$ cat config.mk
export PLATFORM = ihp-sg13g2
export DESIGN_NAME = spike_rate_decoder
export DESIGN_NICKNAME = d
export VERILOG_FILES = /design/src/rtl/spike_rate_decoder.sv
export SDC_FILE = /design/constraint.sdc
export NUM_CORES = 1
export LEC_CHECK = 0
export BUFFER_PORTS_ARGS = -buffer_cell sg13g2_buf_2
export CAP_MARGIN = 15
export CORE_MARGIN = 25
export CORE_UTILIZATION = 40
export CTS_BUF_LIST = sg13g2_buf_4
export DETAILED_ROUTE_END_ITERATION = 7
export GPL_ROUTABILITY_DRIVEN = 0
export PLACE_DENSITY = 0.55
export SLEW_MARGIN = 10
export SYNTH_ARGS = -nofsm -noshare
export SYNTH_HDL_FRONTEND = slang
export SYNTH_SLANG_ARGS = --single-unit
$ cat constraint.sdc
create_clock -name clk -period 2.95 [get_ports clk]
set_input_delay 0.295 -clock clk [delete_from_list [all_inputs] [get_ports clk]]
set_output_delay 0.295 -clock clk [all_outputs]
set_load 0.01 [all_outputs]
$ cat src/rtl/spike_rate_decoder.sv
// Spike rate and inter-spike-interval decoder for a single LIF spike line.
// Counts rising-edge spike events per programmable window and times the gaps between them.
module spike_rate_decoder #(
    parameter int WIN_W = 8,
    parameter int CNT_W = 8,
    parameter int ISI_W = 8
) (
    input  logic             clk,
    input  logic             rst,
    input  logic             en,
    input  logic             spike_in,
    input  logic [WIN_W-1:0] window_len,
    output logic [CNT_W-1:0] rate_out,
    output logic             rate_valid,
    output logic [ISI_W-1:0] isi_out,
    output logic             isi_valid,
    output logic             overflow
);

    localparam logic [CNT_W-1:0] CNT_MAX = '1;
    localparam logic [ISI_W-1:0] ISI_MAX = '1;
    localparam logic [WIN_W-1:0] WIN_ONE = WIN_W'(1);

    logic             spk_d;
    logic             started;
    logic             seen;
    logic [WIN_W-1:0] win_cnt;
    logic [WIN_W-1:0] len_q;
    logic [WIN_W-1:0] len_new;
    logic [WIN_W-1:0] len_eff;
    logic [CNT_W-1:0] spk_cnt;
    logic [CNT_W-1:0] cnt_next;
    logic [ISI_W-1:0] isi_tmr;
    logic             spk_event;
    logic             win_last;

    assign spk_event = en & spike_in & ~spk_d;
    assign len_new   = (window_len == '0) ? WIN_ONE : window_len;
    // The very first window takes its length straight from the input.
    assign len_eff   = started ? len_q : len_new;
    assign win_last  = en & (win_cnt == (len_eff - WIN_ONE));
    assign cnt_next  = (spk_event && spk_cnt != CNT_MAX) ?
                       spk_cnt + 1'b1 : spk_cnt;

    always_ff @(posedge clk or posedge rst) begin
        if (rst) begin
            spk_d      <= 1'b0;
            started    <= 1'b0;
            seen       <= 1'b0;
            win_cnt    <= '0;
            len_q      <= WIN_ONE;
            spk_cnt    <= '0;
            isi_tmr    <= '0;
            rate_out   <= '0;
            rate_valid <= 1'b0;
            isi_out    <= '0;
            isi_valid  <= 1'b0;
            overflow   <= 1'b0;
        end else begin
            spk_d      <= spike_in;
            rate_valid <= 1'b0;
            isi_valid  <= 1'b0;
            if (en) begin
                started <= 1'b1;
                if (!started) begin
                    len_q <= len_new;
                end
                if (win_last) begin
                    rate_out   <= cnt_next;
                    rate_valid <= 1'b1;
                    spk_cnt    <= '0;
                    win_cnt    <= '0;
                    len_q      <= len_new;
                    if (cnt_next == CNT_MAX) begin
                        overflow <= 1'b1;
                    end
                end else begin
                    spk_cnt <= cnt_next;
                    win_cnt <= win_cnt + WIN_ONE;
                end
                if (spk_event) begin
                    isi_tmr <= ISI_W'(1);
                    seen    <= 1'b1;
                    if (seen) begin
                        isi_out   <= isi_tmr;
                        isi_valid <= 1'b1;
                        if (isi_tmr == ISI_MAX) begin
                            overflow <= 1'b1;
                        end
                    end
                end else if (isi_tmr != ISI_MAX) begin
                    isi_tmr <= isi_tmr + 1'b1;
                end
            end
        end
    end

endmodule
$ cat ihp-sg13g2_excerpts/config.mk
# Excerpt of ihp-sg13g2/config.mk
# The design's config.mk overrides what is set with ?=.
export DONT_USE_CELLS += \
sg13g2_lgcp_1 \
sg13g2_sighold \
sg13g2_slgcp_1 \
sg13g2_dfrbp_2
export CORE_MARGIN ?= 17.5
export PLACE_DENSITY ?= 0.65
export MIN_ROUTING_LAYER    ?= Metal2
export MAX_ROUTING_LAYER    ?= Metal5
$ cat ihp-sg13g2_excerpts/tech.lef
# Excerpt of ihp-sg13g2/lef/sg13g2_tech.lef
LAYER Metal1
  TYPE ROUTING ;
  DIRECTION HORIZONTAL ;
  PITCH 0.42 ;
  WIDTH 0.16 ;
END Metal1
LAYER Metal2
  TYPE ROUTING ;
  DIRECTION VERTICAL ;
  PITCH 0.48 ;
  WIDTH 0.20 ;
END Metal2
LAYER Metal3
  TYPE ROUTING ;
  DIRECTION HORIZONTAL ;
  PITCH 0.42 ;
  WIDTH 0.20 ;
END Metal3
LAYER Metal4
  TYPE ROUTING ;
  DIRECTION VERTICAL ;
  PITCH 0.48 ;
  WIDTH 0.20 ;
END Metal4
LAYER Metal5
  TYPE ROUTING ;
  DIRECTION HORIZONTAL ;
  PITCH 0.42 ;
  WIDTH 0.20 ;
END Metal5
# Excerpt of ihp-sg13g2/lef/sg13g2_stdcell.lef
SITE CoreSite
  CLASS CORE ;
  SIZE 0.48 BY 3.78 ;
END CoreSite
$ cat ihp-sg13g2_excerpts/setRC.tcl
# Excerpt of ihp-sg13g2/setRC.tcl
# kohm/um and pF/um, for estimates until the routed wires are extracted.
set_layer_rc -layer Metal2 -resistance 2.53519E-03 -capacitance 1.69121E-04
set_layer_rc -layer Metal3 -resistance 1.54329E-03 -capacitance 1.82832E-04
set_layer_rc -layer Metal4 -resistance 6.31424E-04 -capacitance 1.66454E-04
set_layer_rc -layer Metal5 -resistance 6.84051E-04 -capacitance 8.57431E-05
set_wire_rc -signal -resistance 2.07259E-03 -capacitance 1.73072E-04
set_wire_rc -clock -resistance 2.48603E-03 -capacitance 1.44812E-04
$ cat ihp-sg13g2_excerpts/cells.lib
/* Parts of the Liberty data used for synthesis and timing (excerpt, values as in the source).
   Cells: for some kinds of gate, the type with the most total area after synthesis of run 1. Some
   cells of the worst setup path after synthesis of run 1 are included. Delay tables are given for
   some arcs of that path, cut to the rows and columns near its slews and loads. Where several
   tables fit an arc's edges, the slowest sets its delay; tables that set no delay on this path are
   left out. Other cells, attributes and tables are omitted. */
/* ihp-sg13g2/lib/sg13g2_stdcell_typ_1p20V_25C.lib */
library (sg13g2_stdcell_typ_1p20V_25C) {
  delay_model : table_lookup;
  capacitive_load_unit (1,pf);
  leakage_power_unit : "1pW";
  time_unit : "1ns";
  voltage_unit : "1V";
  input_threshold_pct_fall : 50;
  input_threshold_pct_rise : 50;
  nom_temperature : 25;
  nom_voltage : 1.2;
  output_threshold_pct_fall : 50;
  output_threshold_pct_rise : 50;
  slew_lower_threshold_pct_fall : 20;
  slew_lower_threshold_pct_rise : 20;
  slew_upper_threshold_pct_fall : 80;
  slew_upper_threshold_pct_rise : 80;
  operating_conditions (sg13g2_stdcell_typ_1p20V_25C) {
    process : 1;
    temperature : 25;
    voltage : 1.2;
  }
  lu_table_template (TIMING_DELAY_7x7ds1) {
    variable_1 : input_net_transition;
    variable_2 : total_output_net_capacitance;
  }
  cell (sg13g2_a221oi_1) {
    area : 14.5152;
    pin (Y) {
      direction : "output";
      function : "!((A1*A2)+(B1*B2)+C1)";
      max_capacitance : 0.3;
      timing () {
        related_pin : "B2";
        timing_sense : negative_unate;
        timing_type : combinational;
        when : "(A1 * !A2 * B1 * !C1)";
        cell_rise (TIMING_DELAY_7x7ds1) {
          index_1 ("0.0186, 0.0966");
          index_2 ("0.001, 0.0234, 0.039");
          values ( \
            "0.107336, 0.3069, 0.444153", \
            "0.136267, 0.33759, 0.475176" \
          );
        }
      }
    }
    pin (A1) {
      direction : "input";
      capacitance : 0.00296655;
      rise_capacitance : 0.00294125;
      fall_capacitance : 0.00299185;
    }
    pin (A2) {
      direction : "input";
      capacitance : 0.00300247;
      rise_capacitance : 0.00305076;
      fall_capacitance : 0.00295419;
    }
    pin (B1) {
      direction : "input";
      capacitance : 0.00292453;
      rise_capacitance : 0.00291621;
      fall_capacitance : 0.00293285;
    }
    pin (B2) {
      direction : "input";
      capacitance : 0.00302059;
      rise_capacitance : 0.00308525;
      fall_capacitance : 0.00295594;
    }
    pin (C1) {
      direction : "input";
      capacitance : 0.0028559;
      rise_capacitance : 0.00293337;
      fall_capacitance : 0.00277843;
    }
  }
  cell (sg13g2_buf_2) {
    area : 9.072;
    pin (X) {
      direction : "output";
      function : "A";
      max_capacitance : 0.6;
      timing () {
        related_pin : "A";
        timing_sense : positive_unate;
        timing_type : combinational;
        cell_rise (TIMING_DELAY_7x7ds1) {
          index_1 ("0.0186, 0.0966, 0.174");
          index_2 ("0.001, 0.0468, 0.078");
          values ( \
            "0.0560683, 0.126202, 0.169967", \
            "0.0935084, 0.164723, 0.20844", \
            "0.117733, 0.190429, 0.234213" \
          );
        }
      }
    }
    pin (A) {
      direction : "input";
      capacitance : 0.00261926;
      rise_capacitance : 0.002663;
      fall_capacitance : 0.00257552;
    }
  }
  cell (sg13g2_dfrbpq_1) {
    area : 48.9888;
    cell_leakage_power : 510.516;
    pin (Q) {
      direction : "output";
      function : "IQ";
      max_capacitance : 0.3;
    }
    pin (CLK) {
      direction : "input";
      capacitance : 0.00276968;
      rise_capacitance : 0.00296935;
      fall_capacitance : 0.00253673;
    }
    pin (D) {
      direction : "input";
      capacitance : 0.00141962;
      rise_capacitance : 0.00140953;
      fall_capacitance : 0.00142972;
    }
    pin (RESET_B) {
      direction : "input";
      capacitance : 0.00508666;
      rise_capacitance : 0.00509659;
      fall_capacitance : 0.00507838;
    }
    ff (IQ,IQN) {
      clear : "RESET_B'";
      clocked_on : "CLK";
      next_state : "D";
    }
  }
  cell (sg13g2_mux2_1) {
    area : 18.144;
    cell_leakage_power : 246.339;
    pin (X) {
      direction : "output";
      function : "(!S*A0)+(S*A1)";
      max_capacitance : 0.3;
      timing () {
        related_pin : "S";
        timing_sense : negative_unate;
        timing_type : combinational;
        when : "(A0 * !A1)";
        cell_rise (TIMING_DELAY_7x7ds1) {
          index_1 ("0.0186, 0.0966");
          index_2 ("0.001, 0.0234, 0.039");
          values ( \
            "0.115562, 0.184804, 0.228487", \
            "0.148863, 0.218209, 0.261906" \
          );
        }
      }
    }
    pin (A0) {
      direction : "input";
      capacitance : 0.00278055;
      rise_capacitance : 0.00282301;
      fall_capacitance : 0.00273808;
    }
    pin (A1) {
      direction : "input";
      capacitance : 0.00288461;
      rise_capacitance : 0.0029269;
      fall_capacitance : 0.00284232;
    }
    pin (S) {
      direction : "input";
      capacitance : 0.00505031;
      rise_capacitance : 0.00509659;
      fall_capacitance : 0.00500403;
    }
  }
  cell (sg13g2_nand2_2) {
    area : 10.8864;
    pin (Y) {
      direction : "output";
      function : "!(A*B)";
      max_capacitance : 0.6;
      timing () {
        related_pin : "B";
        timing_sense : negative_unate;
        timing_type : combinational;
        cell_fall (TIMING_DELAY_7x7ds1) {
          index_1 ("0.0186, 0.0966");
          index_2 ("0.001, 0.0468, 0.078");
          values ( \
            "0.0335398, 0.133185, 0.199677", \
            "0.0573555, 0.170153, 0.237361" \
          );
        }
      }
    }
    pin (A) {
      direction : "input";
      capacitance : 0.00559162;
      rise_capacitance : 0.00568422;
      fall_capacitance : 0.00549903;
    }
    pin (B) {
      direction : "input";
      capacitance : 0.00571313;
      rise_capacitance : 0.00595231;
      fall_capacitance : 0.00547395;
    }
  }
  cell (sg13g2_nand3_1) {
    area : 9.072;
    cell_leakage_power : 87.1848;
    pin (Y) {
      direction : "output";
      function : "!(A*B*C)";
      max_capacitance : 0.3;
    }
    pin (A) {
      direction : "input";
      capacitance : 0.00287977;
      rise_capacitance : 0.00291574;
      fall_capacitance : 0.0028438;
    }
    pin (B) {
      direction : "input";
      capacitance : 0.00300949;
      rise_capacitance : 0.00311491;
      fall_capacitance : 0.00290407;
    }
    pin (C) {
      direction : "input";
      capacitance : 0.00297917;
      rise_capacitance : 0.00310025;
      fall_capacitance : 0.00285809;
    }
  }
  cell (sg13g2_or2_1) {
    area : 9.072;
    pin (X) {
      direction : "output";
      function : "(A+B)";
      max_capacitance : 0.3;
      timing () {
        related_pin : "A";
        timing_sense : positive_unate;
        timing_type : combinational;
        cell_fall (TIMING_DELAY_7x7ds1) {
          index_1 ("0.0186, 0.0966");
          index_2 ("0.001, 0.0234, 0.039");
          values ( \
            "0.0927283, 0.157376, 0.193404", \
            "0.122088, 0.187558, 0.223618" \
          );
        }
      }
    }
    pin (A) {
      direction : "input";
      capacitance : 0.00246875;
      rise_capacitance : 0.0024593;
      fall_capacitance : 0.00247819;
    }
    pin (B) {
      direction : "input";
      capacitance : 0.00229712;
      rise_capacitance : 0.00234896;
      fall_capacitance : 0.00224527;
    }
  }
  cell (sg13g2_xor2_1) {
    area : 14.5152;
    cell_leakage_power : 184.817;
    pin (X) {
      direction : "output";
      function : "(A^B)";
      max_capacitance : 0.3;
    }
    pin (A) {
      direction : "input";
      capacitance : 0.00574527;
      rise_capacitance : 0.00581365;
      fall_capacitance : 0.00567688;
    }
    pin (B) {
      direction : "input";
      capacitance : 0.00513561;
      rise_capacitance : 0.00521677;
      fall_capacitance : 0.00505445;
    }
  }
}
### Cells and area after synthesis of run 1, for the excerpt's cell types

Cells by type
* dfrbpq_1: count 54, area 2645.4 um2
* mux2_1: count 28, area 508.0 um2
* nand3_1: count 26, area 235.9 um2
* xor2_1: count 12, area 174.2 um2
* buf_2: count 6, area 54.4 um2
* or2_1: count 6, area 54.4 um2
* a221oi_1: count 3, area 43.5 um2
* nand2_2: count 1, area 10.9 um2
* other types (21): count 144, area 1369.5 um2
* total: count 280, area 5096.3 um2

### Worst setup path after synthesis of run 1, arc by arc

Ideal clock, no wire load.

* path kind: reg2reg
* launch clock arrival: 0.0000 ns

Arc by arc
* dfrbpq_1: arc CLK -> Q, edges rise -> rise, input transition 0.0000 ns, fanout 1, load 0.0027 pF, arc delay 0.1522 ns
* buf_2: arc A -> X, edges rise -> rise, input transition 0.0235 ns, fanout 7, load 0.0263 pF, arc delay 0.0972 ns
* mux2_1: arc S -> X, edges rise -> fall, input transition 0.0643 ns, fanout 2, load 0.0053 pF, arc delay 0.1709 ns
* or2_1: arc A -> X, edges fall -> fall, input transition 0.0421 ns, fanout 4, load 0.0117 pF, arc delay 0.1325 ns
* a221oi_1: arc A2 -> Y, edges fall -> rise, input transition 0.0537 ns, fanout 2, load 0.0102 pF, arc delay 0.2144 ns
* mux2_1: arc S -> X, edges rise -> fall, input transition 0.1955 ns, fanout 1, load 0.0030 pF, arc delay 0.2032 ns
* a221oi_1: arc B2 -> Y, edges fall -> rise, input transition 0.0360 ns, fanout 1, load 0.0027 pF, arc delay 0.1286 ns
* buf_2: arc A -> X, edges rise -> rise, input transition 0.1039 ns, fanout 8, load 0.0255 pF, arc delay 0.1340 ns
* nand2_2: arc B -> Y, edges rise -> fall, input transition 0.0648 ns, fanout 1, load 0.0084 pF, arc delay 0.0651 ns
* buf_8: arc A -> X, edges fall -> fall, input transition 0.0523 ns, fanout 8, load 0.0434 pF, arc delay 0.0942 ns
* buf_8: arc A -> X, edges fall -> fall, input transition 0.0327 ns, fanout 10, load 0.0287 pF, arc delay 0.0795 ns
* mux2_1: arc S -> X, edges fall -> rise, input transition 0.0267 ns, fanout 1, load 0.0014 pF, arc delay 0.1203 ns

* arrival: 1.5921 ns
* data required time: 2.8318 ns
* slack: 1.2397 ns

==> results by group, run 1 <==
Setup path
  – CP max-delay cell: dfrbpq_1
  – Largest stage delay, worst path: 0.29 ns
  – Worst R2R Start: started$_DFFE_PP0P_
  – R2r setup slk: 0.76 ns
  – Crit path max-delay family: simple AND/OR/NAND/NOR gates
  – CP max FO: 8
  – Critical path, cell by cell: buf_1, nand3b_1, or2_1, a221oi_1, mux2_1, a221oi_1, nand2_2, buf_1, mux2_1
  – Sum of buffers and inverters on the critical path: 2
  – Crit. Startpoint: started$_DFFE_PP0P_
  – R2R cell count: 9
  – Critical Path Stages: 9
  – CP endpoint: rate_out[6]$_DFFE_PP0P_
  – Worst path required time: 3.07 ns
  – Critical path class: flip-flop to flip-flop
  – Crit path DAT: around 2.3 ns
  – Startpoint Class: flip-flop
  – Crit. End Element: flip-flop
  – R2R Path End: rate_out[6]$_DFFE_PP0P_

Detailed routing
  – First-pass iteration count of the detailed router: 4
  – Drt via density: 6.27
  – Detailed Route Iter0 Violations: 131
  – Routed wire length: 8.54 mm
  – DR WL/cell: 25.7 um
  – ANT nets after route: 0
  – Total vias in the final route: 2082
  – Residual DRC count: 0

Pwr
  – Leakage: ~0.45 uW
  – VDD IR-drop max: 0.00264 V
  – Power Total: 1740 uW
  – Pwr/cell area: 313 nW/um^2

Die
  – Die area: 26500 sq um
  – Initial Utilization: 41.4%
  – Die X: 163 um
  – Die H: 163 um
  – Well Taps: 0
  – Rows: 29
  – Io pins: 31
  – Core box area: 12300 sq um

Synthesis
  – Unique cell type count in the Yosys netlist: 29
  – Synthesized area: 5100 sq um
  – Area share of the largest cell type after synthesis: 51.9%
  – Syn_area_per_cell: 18.2 sq um
  – Syn nets: 292
  – Sequential share of the synthesized area: between 50% and 60%
  – Top cells by area, synth: dfrbpq_1 52%, mux2_1 10%, nand3_1 4.6%
  – Cell taking the most area after synthesis: dfrbpq_1
  – Synth Instances: 280
  – Synthesized flop and latch total: 54
  – Primary FF master, synth: dfrbpq_1
  – Ys Warns: 1

Finish
  – Commonest non-fill, non-tap cell in the layout: dfrbpq_1
  – Share of layout cells above drive strength 1: 12.0%
  – Most frequent cells in the layout: 54 x dfrbpq_1, 30 x buf_2, 28 x mux2_1, 26 x nand3_1, 26 x buf_1
  – Fillers: 738
  – Nets: 344
  – ANT cells: 0
  – P&R area growth vs syn: 8.83%

Clock tree
  – Clock Latency Late Sink: roughly 0.24 ns
  – Setup repair bufs after CTS: 0
  – Clock Path Buffers: 2
  – PostCTS Resize Cnt: 0
  – Root Buffer: buf_4
  – CTS Buf Count: 9
  – Clock sink count: 54
  – Cts hold-fix bufs: 0
  – Clock transition at path regs: 0.06 ns
  – CTS tree: done
  – H-tree levels: 3

Timing
  – Slew Viols, Final: 0
  – Final setup violating endpoints: 0
  – Final worst-path cycle share: about three quarters
  – Tmin final: about 2.2 ns
  – Hold Vio Cnt, Final: 0
  – Unrepaired setup endpoints after global routing: no
  – Max-fanout violation count: 0
  – Skew final: 0.0130 ns
  – Slew Limit Headroom: a little under nine tenths
  – FMAX: between 400 and 500 MHz
  – Slew of the pin with the lowest slew margin: between 0.3 and 0.4 ns
  – Post-Route Setup TNS: 0 ns

Global route
  – Vias in the first global route: 2200
  – Pin count of the biggest net entering global routing: 9
  – Initial antenna violation count: 0
  – Global-route usage over all layers: 4.71%
  – Gr ovfl total: 0
  – First-pass GRT wire length: around 14 mm

Run status
  – Status: completed

Place
  – IO buf count: 30
  – DP Wirelength: 6.45 mm

Worst hold path
  – Worst hold-check path type: primary input to flip-flop

Flow run
  – Max-cap violations: 0
[routing by layer]
layer	vias to the layer above	GRT usage, %	routed length (um)
Metal2	935	11.4	4490
Metal4	0	0	52
Metal1	1127	-	-
Metal5	-	0	0
Metal3	20	7.80	4000
[layout make-up]
type / count / area, sq um / area share, %
repair buffers: 56 / 461 / 8.31
clock buffers: 9 / 131 / 2.36
inverters: 10 / 54.4 / 0.981
clock inverters: 2 / 10.9 / 0.196
flip-flops and latches: 54 / 2650 / 47.7
multi-input cells: 201 / 2240 / 40.5
[synth_stat cells (9+ instances only)]
master / n
o21ai_1: 9
nor2_1: 17
a21o_1: 9
mux2_1: 28
inv_1: 10
nand2_1: 19
xor2_1: 12
a22oi_1: 10
and2_1: 11
a21oi_1: 14
dfrbpq_1: 54
nand3_1: 26
[sequential cells by signal, indices dropped and copies added (netlist names)]
name,flops
rate_out,8
win_cnt,8
seen,1
isi_valid,1
len_q,8
started,1
rate_valid,1
isi_out,8
overflow,1
spk_cnt,8
isi_tmr,8
spk_d,1
[worst min-delay path by stage]
stage	from	to	slack [ns]	cells past startpoint
2_1_floorplan	seen$_DFFE_PP0P_	seen$_DFFE_PP0P_	0.28	1
3_3_place_gp	seen$_DFFE_PP0P_	seen$_DFFE_PP0P_	0.29	1
3_5_place_dp	overflow$_DFFE_PP0P_	overflow$_DFFE_PP0P_	0.31	2
4_1_cts	spike_in	spk_d$_DFF_PP0_	0.13	1
5_1_grt	spike_in	spk_d$_DFF_PP0_	0.11	1
6_report	spike_in	spk_d$_DFF_PP0_	0.15	1
[cells by family after synthesis]
group           Yosys count  synth area share [%]
compound gates           45                  9.32
simple gates            109                  19.3
xor+xnor                 19                  5.41
flops                    54                  51.9
mux                      28                  9.97
buf+inv                  25                  4.06
[through the flow]
step                setup WS (ns)  instance area, sq um  std cells  util [%]  hold WS (ns)
floorplan                    1.24                  5100        280         -         0.284
global placement            0.862                  5410        321      43.9         0.295
detailed placement          0.787                  5410        321      43.9         0.306
CTS                         0.743                  5550        332      45.0         0.134
global route                0.572                  5550        332      45.0         0.111
finish                      0.761                  5550        332      45.0         0.148
[where the power goes]
| group | internal, uW | switching (uW) | total, uW |
|---|---|---|---|
| logic | 127 | 122 | 249 |
| clock network | 115 | 157 | 272 |
| registers | 1140 | 76.5 | 1220 |
Note: power is estimated with default switching activity, not from simulation.
==> run 2: changes to the inputs <==
ABC_AREA = 1   (was default)
PLACE_DENSITY = 0.57   (was 0.55)
clock period = 1.88 ns   (was 2.95 ns; I/O delays follow)
==> run 2 against run 1 <==
Effect of this change:
- critical path depth increased by 8
- critical endpoint is now len_q[2]$_DFFE_PP0P_
- highest routed layer unchanged
- area after synthesis decreased by 1.1%
- clock skew decreased by 0.0046 ns
- die area down 0.79%
- via count rose by 4.5%
- largest power group unchanged
- setup slack got worse by 0.59 ns
- first-iteration DRC count decreased by 27%
- global-route usage fell by 0.17 points
- largest cell class unchanged
- hold slack worse by 0.096 ns
- register-to-register slack got worse by 0.59 ns
- utilization up 0.20 points
==> results by group, run 2 <==
Run status
  – Status: completed (unchanged)

Global route
  – Pin count of the biggest net entering global routing: 9 (unchanged)
  – Gr ovfl total: 0 (unchanged)
  – First-pass GRT wire length: 13.7 mm (was 13.9 mm)
  – Vias in the first global route: 2275 (was 2200)
  – Global-route usage over all layers: 4.54% (was 4.71%)
  – Initial antenna violation count: 0 (unchanged)

Setup path
  – Crit path DAT: 1.82 ns (was 2.31 ns)
  – Startpoint Class: flip-flop (unchanged)
  – R2R cell count: 17 (was 9)
  – Crit. Startpoint: started$_DFFE_PP0P_ (unchanged)
  – Critical path class: flip-flop to flip-flop (unchanged)
  – Worst path required time: 1.99 ns (was 3.07 ns)
  – Worst R2R Start: started$_DFFE_PP0P_ (unchanged)
  – Crit. End Element: flip-flop (unchanged)
  – R2r setup slk: 0.17 ns (was 0.76 ns)
  – CP max FO: 8 (unchanged)

Synthesis
  – Cell taking the most area after synthesis: dfrbpq_1 (unchanged)
  – Synthesized area: 5040 sq um (was 5100 sq um)
  – Syn_area_per_cell: 15.3 sq um (was 18.2 sq um)
  – Synth top cells by count: 67 x nand2_1, 54 x dfrbpq_1, 40 x nor2_1 (was 54 x dfrbpq_1, 28 x mux2_1, 26 x nand3_1)
  – Synth Instances: 329 (was 280)
  – Synthesized flop and latch total: 54 (unchanged)
  – Count leader, synth: nand2_1 (was dfrbpq_1)
  – Sequential share of the synthesized area: 52.5% (was 51.9%)
  – Top cells by area, synth: dfrbpq_1 53%, nand2_1 9.7%, nor2_1 5.8% (was dfrbpq_1 52%, mux2_1 10%, nand3_1 4.6%)
  – Primary FF master, synth: dfrbpq_1 (unchanged)
  – Ys Warns: 1 (unchanged)
  – Area share of the largest cell type after synthesis: 52.5% (was 51.9%)
  – Syn nets: 341 (was 292)
  – Unique cell type count in the Yosys netlist: 26 (was 29)

Finish
  – Final Non-Filler Cells: 384 (was 332)
  – ANT cells: 0 (unchanged)
  – Fin area: 5520 sq um (was 5550 sq um)
  – Nets: 396 (was 344)
  – Most frequent cells in the layout: 67 x nand2_1, 53 x dfrbpq_1, 39 x nor2_1, 35 x inv_1, 31 x buf_2 (was 54 x dfrbpq_1, 30 x buf_2, 28 x mux2_1, 26 x nand3_1, 26 x buf_1)
  – Share of layout cells above drive strength 1: 15.4% (was 12.0%)
  – P&R area growth vs syn: 9.61% (was 8.83%)
  – Commonest non-fill, non-tap cell in the layout: nand2_1 (was dfrbpq_1)

Timing
  – Slew Limit Headroom: 89.9% (was 85.4%)
  – Final worst slack: 0.166 ns (was 0.761 ns)
  – Tmin final: 1.71 ns (was 2.19 ns)
  – Slew Viols, Final: 0 (unchanged)
  – FMAX: 584 MHz (was 457 MHz)
  – Hold Vio Cnt, Final: 0 (unchanged)
  – Post-Route Setup TNS: 0 ns (unchanged)
  – Max-fanout violation count: 0 (unchanged)
  – Slew of the pin with the lowest slew margin: 0.252 ns (was 0.366 ns)
  – Skew final: 0.00835 ns (was 0.0130 ns)
  – Final worst-path cycle share: 91.1% (was 74.2%)
  – Hold Worst Slack: 0.0519 ns (was 0.148 ns)
  – Final setup violating endpoints: 0 (unchanged)

Pwr
  – Pwr/cell area: 540 nW/um^2 (was 313 nW/um^2)
  – Combinational Power Share: 19.0% (was 14.3%)
  – Switching part of the total: 22.4% (was 20.5%)
  – Switching power: 667 uW (was 356 uW)
  – VDD IR-drop max: 0.00479 V (was 0.00264 V)
  – Sequential share of power: 66.8% (was 70.0%)
  – Clock share of power: 14.2% (was 15.7%)
  – Int Pwr: 2310 uW (was 1380 uW)
  – Leakage: 0.440 uW (was 0.447 uW)

Die
  – Die H: 162 um (was 163 um)
  – Io pins: 31 (unchanged)
  – Die X: 162 um (was 163 um)
  – Rows: 29 (unchanged)
  – Well Taps: 0 (unchanged)
  – Core box area: 12200 sq um (was 12300 sq um)
  – Die area: 26300 sq um (was 26500 sq um)
  – Initial Utilization: 41.3% (was 41.4%)

Worst hold path
  – Worst hold-check path type: primary input to flip-flop (unchanged)
  – Hold Crit Start: spike_in (unchanged)
  – Min-Delay Path Depth: 1 (unchanged)

Clock tree
  – Clock sink count: 54 (unchanged)
  – CTS Buf Count: 9 (unchanged)
  – CTS tree: done (unchanged)
  – Clock Latency Late Sink: 0.24 ns (about the same)
  – Clock transition at path regs: 0.06 ns (about the same)
  – Clock Path Buffers: 2 (unchanged)
  – H-tree levels: 3 (unchanged)
  – Root Buffer: buf_4 (unchanged)

Flow run
  – Max-cap violations: 0 (unchanged)

Detailed routing
  – DR WL/cell: 21.6 um (was 25.7 um)
  – Routed wire length: 8.30 mm (was 8.54 mm)
  – Residual DRC count: 0 (unchanged)
  – Drt via density: 5.67 (was 6.27)
  – ANT nets after route: 0 (unchanged)
  – First-pass iteration count of the detailed router: 6 (was 4)
  – WL Metal4: 50 um (was 52 um)
  – Metal2 wire length: 4.41 mm (was 4.49 mm)
  – WL Metal3: 3.84 mm (was 4.00 mm)
  – Detailed Route Iter0 Violations: 96 (was 131)
  – Total vias in the final route: 2176 (was 2082)

Place
  – DP Wirelength: 6.42 mm (was 6.45 mm)
  – Area after DPL: 5350 sq um (was 5410 sq um)
  – IO buf count: 30 (unchanged)
  – Placed cells: 370 (was 321)
  – Pre-CTS setup slack: 0.0792 ns (was 0.787 ns)
run 2: cell families after synthesis:
group	count (synthesis)	synth area share [%]
AOI/OAI and AO/OA	33	5.94
muxes	2	0.720
DFF	54	52.5
and+or+nand+nor	181	29.8
buffers and inverters	47	7.60
xor gates and xnor gates	12	3.46
run 2: critical path: stages (launching register included):
cell,delay [ns]
dfrbpq_2,0.23
nand2_1,0.05
o21ai_1,0.10
inv_1,0.09
nand3_1,0.17
buf_1,0.11
nand2_1,0.04
nand2_1,0.05
nand2b_1,0.04
nand2_1,0.05
nor2_1,0.07
nand2_1,0.08
nor2_2,0.08
nand2_2,0.10
buf_4,0.12
buf_8,0.09
nand3_1,0.05
nand3_1,0.06
run 2: path summary, 6_finish.rpt:
path,to
worst max-delay path,len_q[2]$_DFFE_PP0P_
worst min-delay path,spk_d$_DFF_PP0_
worst max register to register,len_q[2]$_DFFE_PP0P_
worst min register to register,isi_tmr[5]$_DFFE_PP0P_
max in group asynchronous,win_cnt[3]$_DFFE_PP0P_
min in group asynchronous,seen$_DFFE_PP0P_
run 2: metrics by stage:
step	total power, uW	util (%)
after floorplan	2410	-
after global placement	2570	43.8
after detailed placement	2580	43.8
after CTS	3000	44.9
after global routing	3150	45.2
final	2980	45.2
run 2: routing by layer:
metal	track usage [%]	share of wire (%)	up-vias
Metal1	-	-	1200
Metal2	10.9	53	960
Metal3	7.60	46	16
Metal5	0	0	-
Metal4	0	0.60	0
run 2: power by group through the flow:
stage,registers (uW),logic (uW),clock network (uW)
floorplan,2000,413,0
global placement,2020,556,0
detailed placement,2020,562,0
CTS,2000,566,438
global route,2020,652,482
finish,1990,567,423
run 2: timing repair:
action / in CTS / in global routing
setup endpoints to repair: 0 / 20
gates resized for setup: 0 / 4
hold endpoints to repair: 0 / 0
hold buffers: 0 / 0
setup buffers: 0 / 3
run 2: cell type report:
cell class	count	area [sq um]
Sequential cell	54	2650
Fill cell	755	6680
Inverter	36	209
Timing Repair Buffer	55	512
Clock inverter	2	10.9
Clock buffer	9	131
Multi-Input combinational cell	228	2010
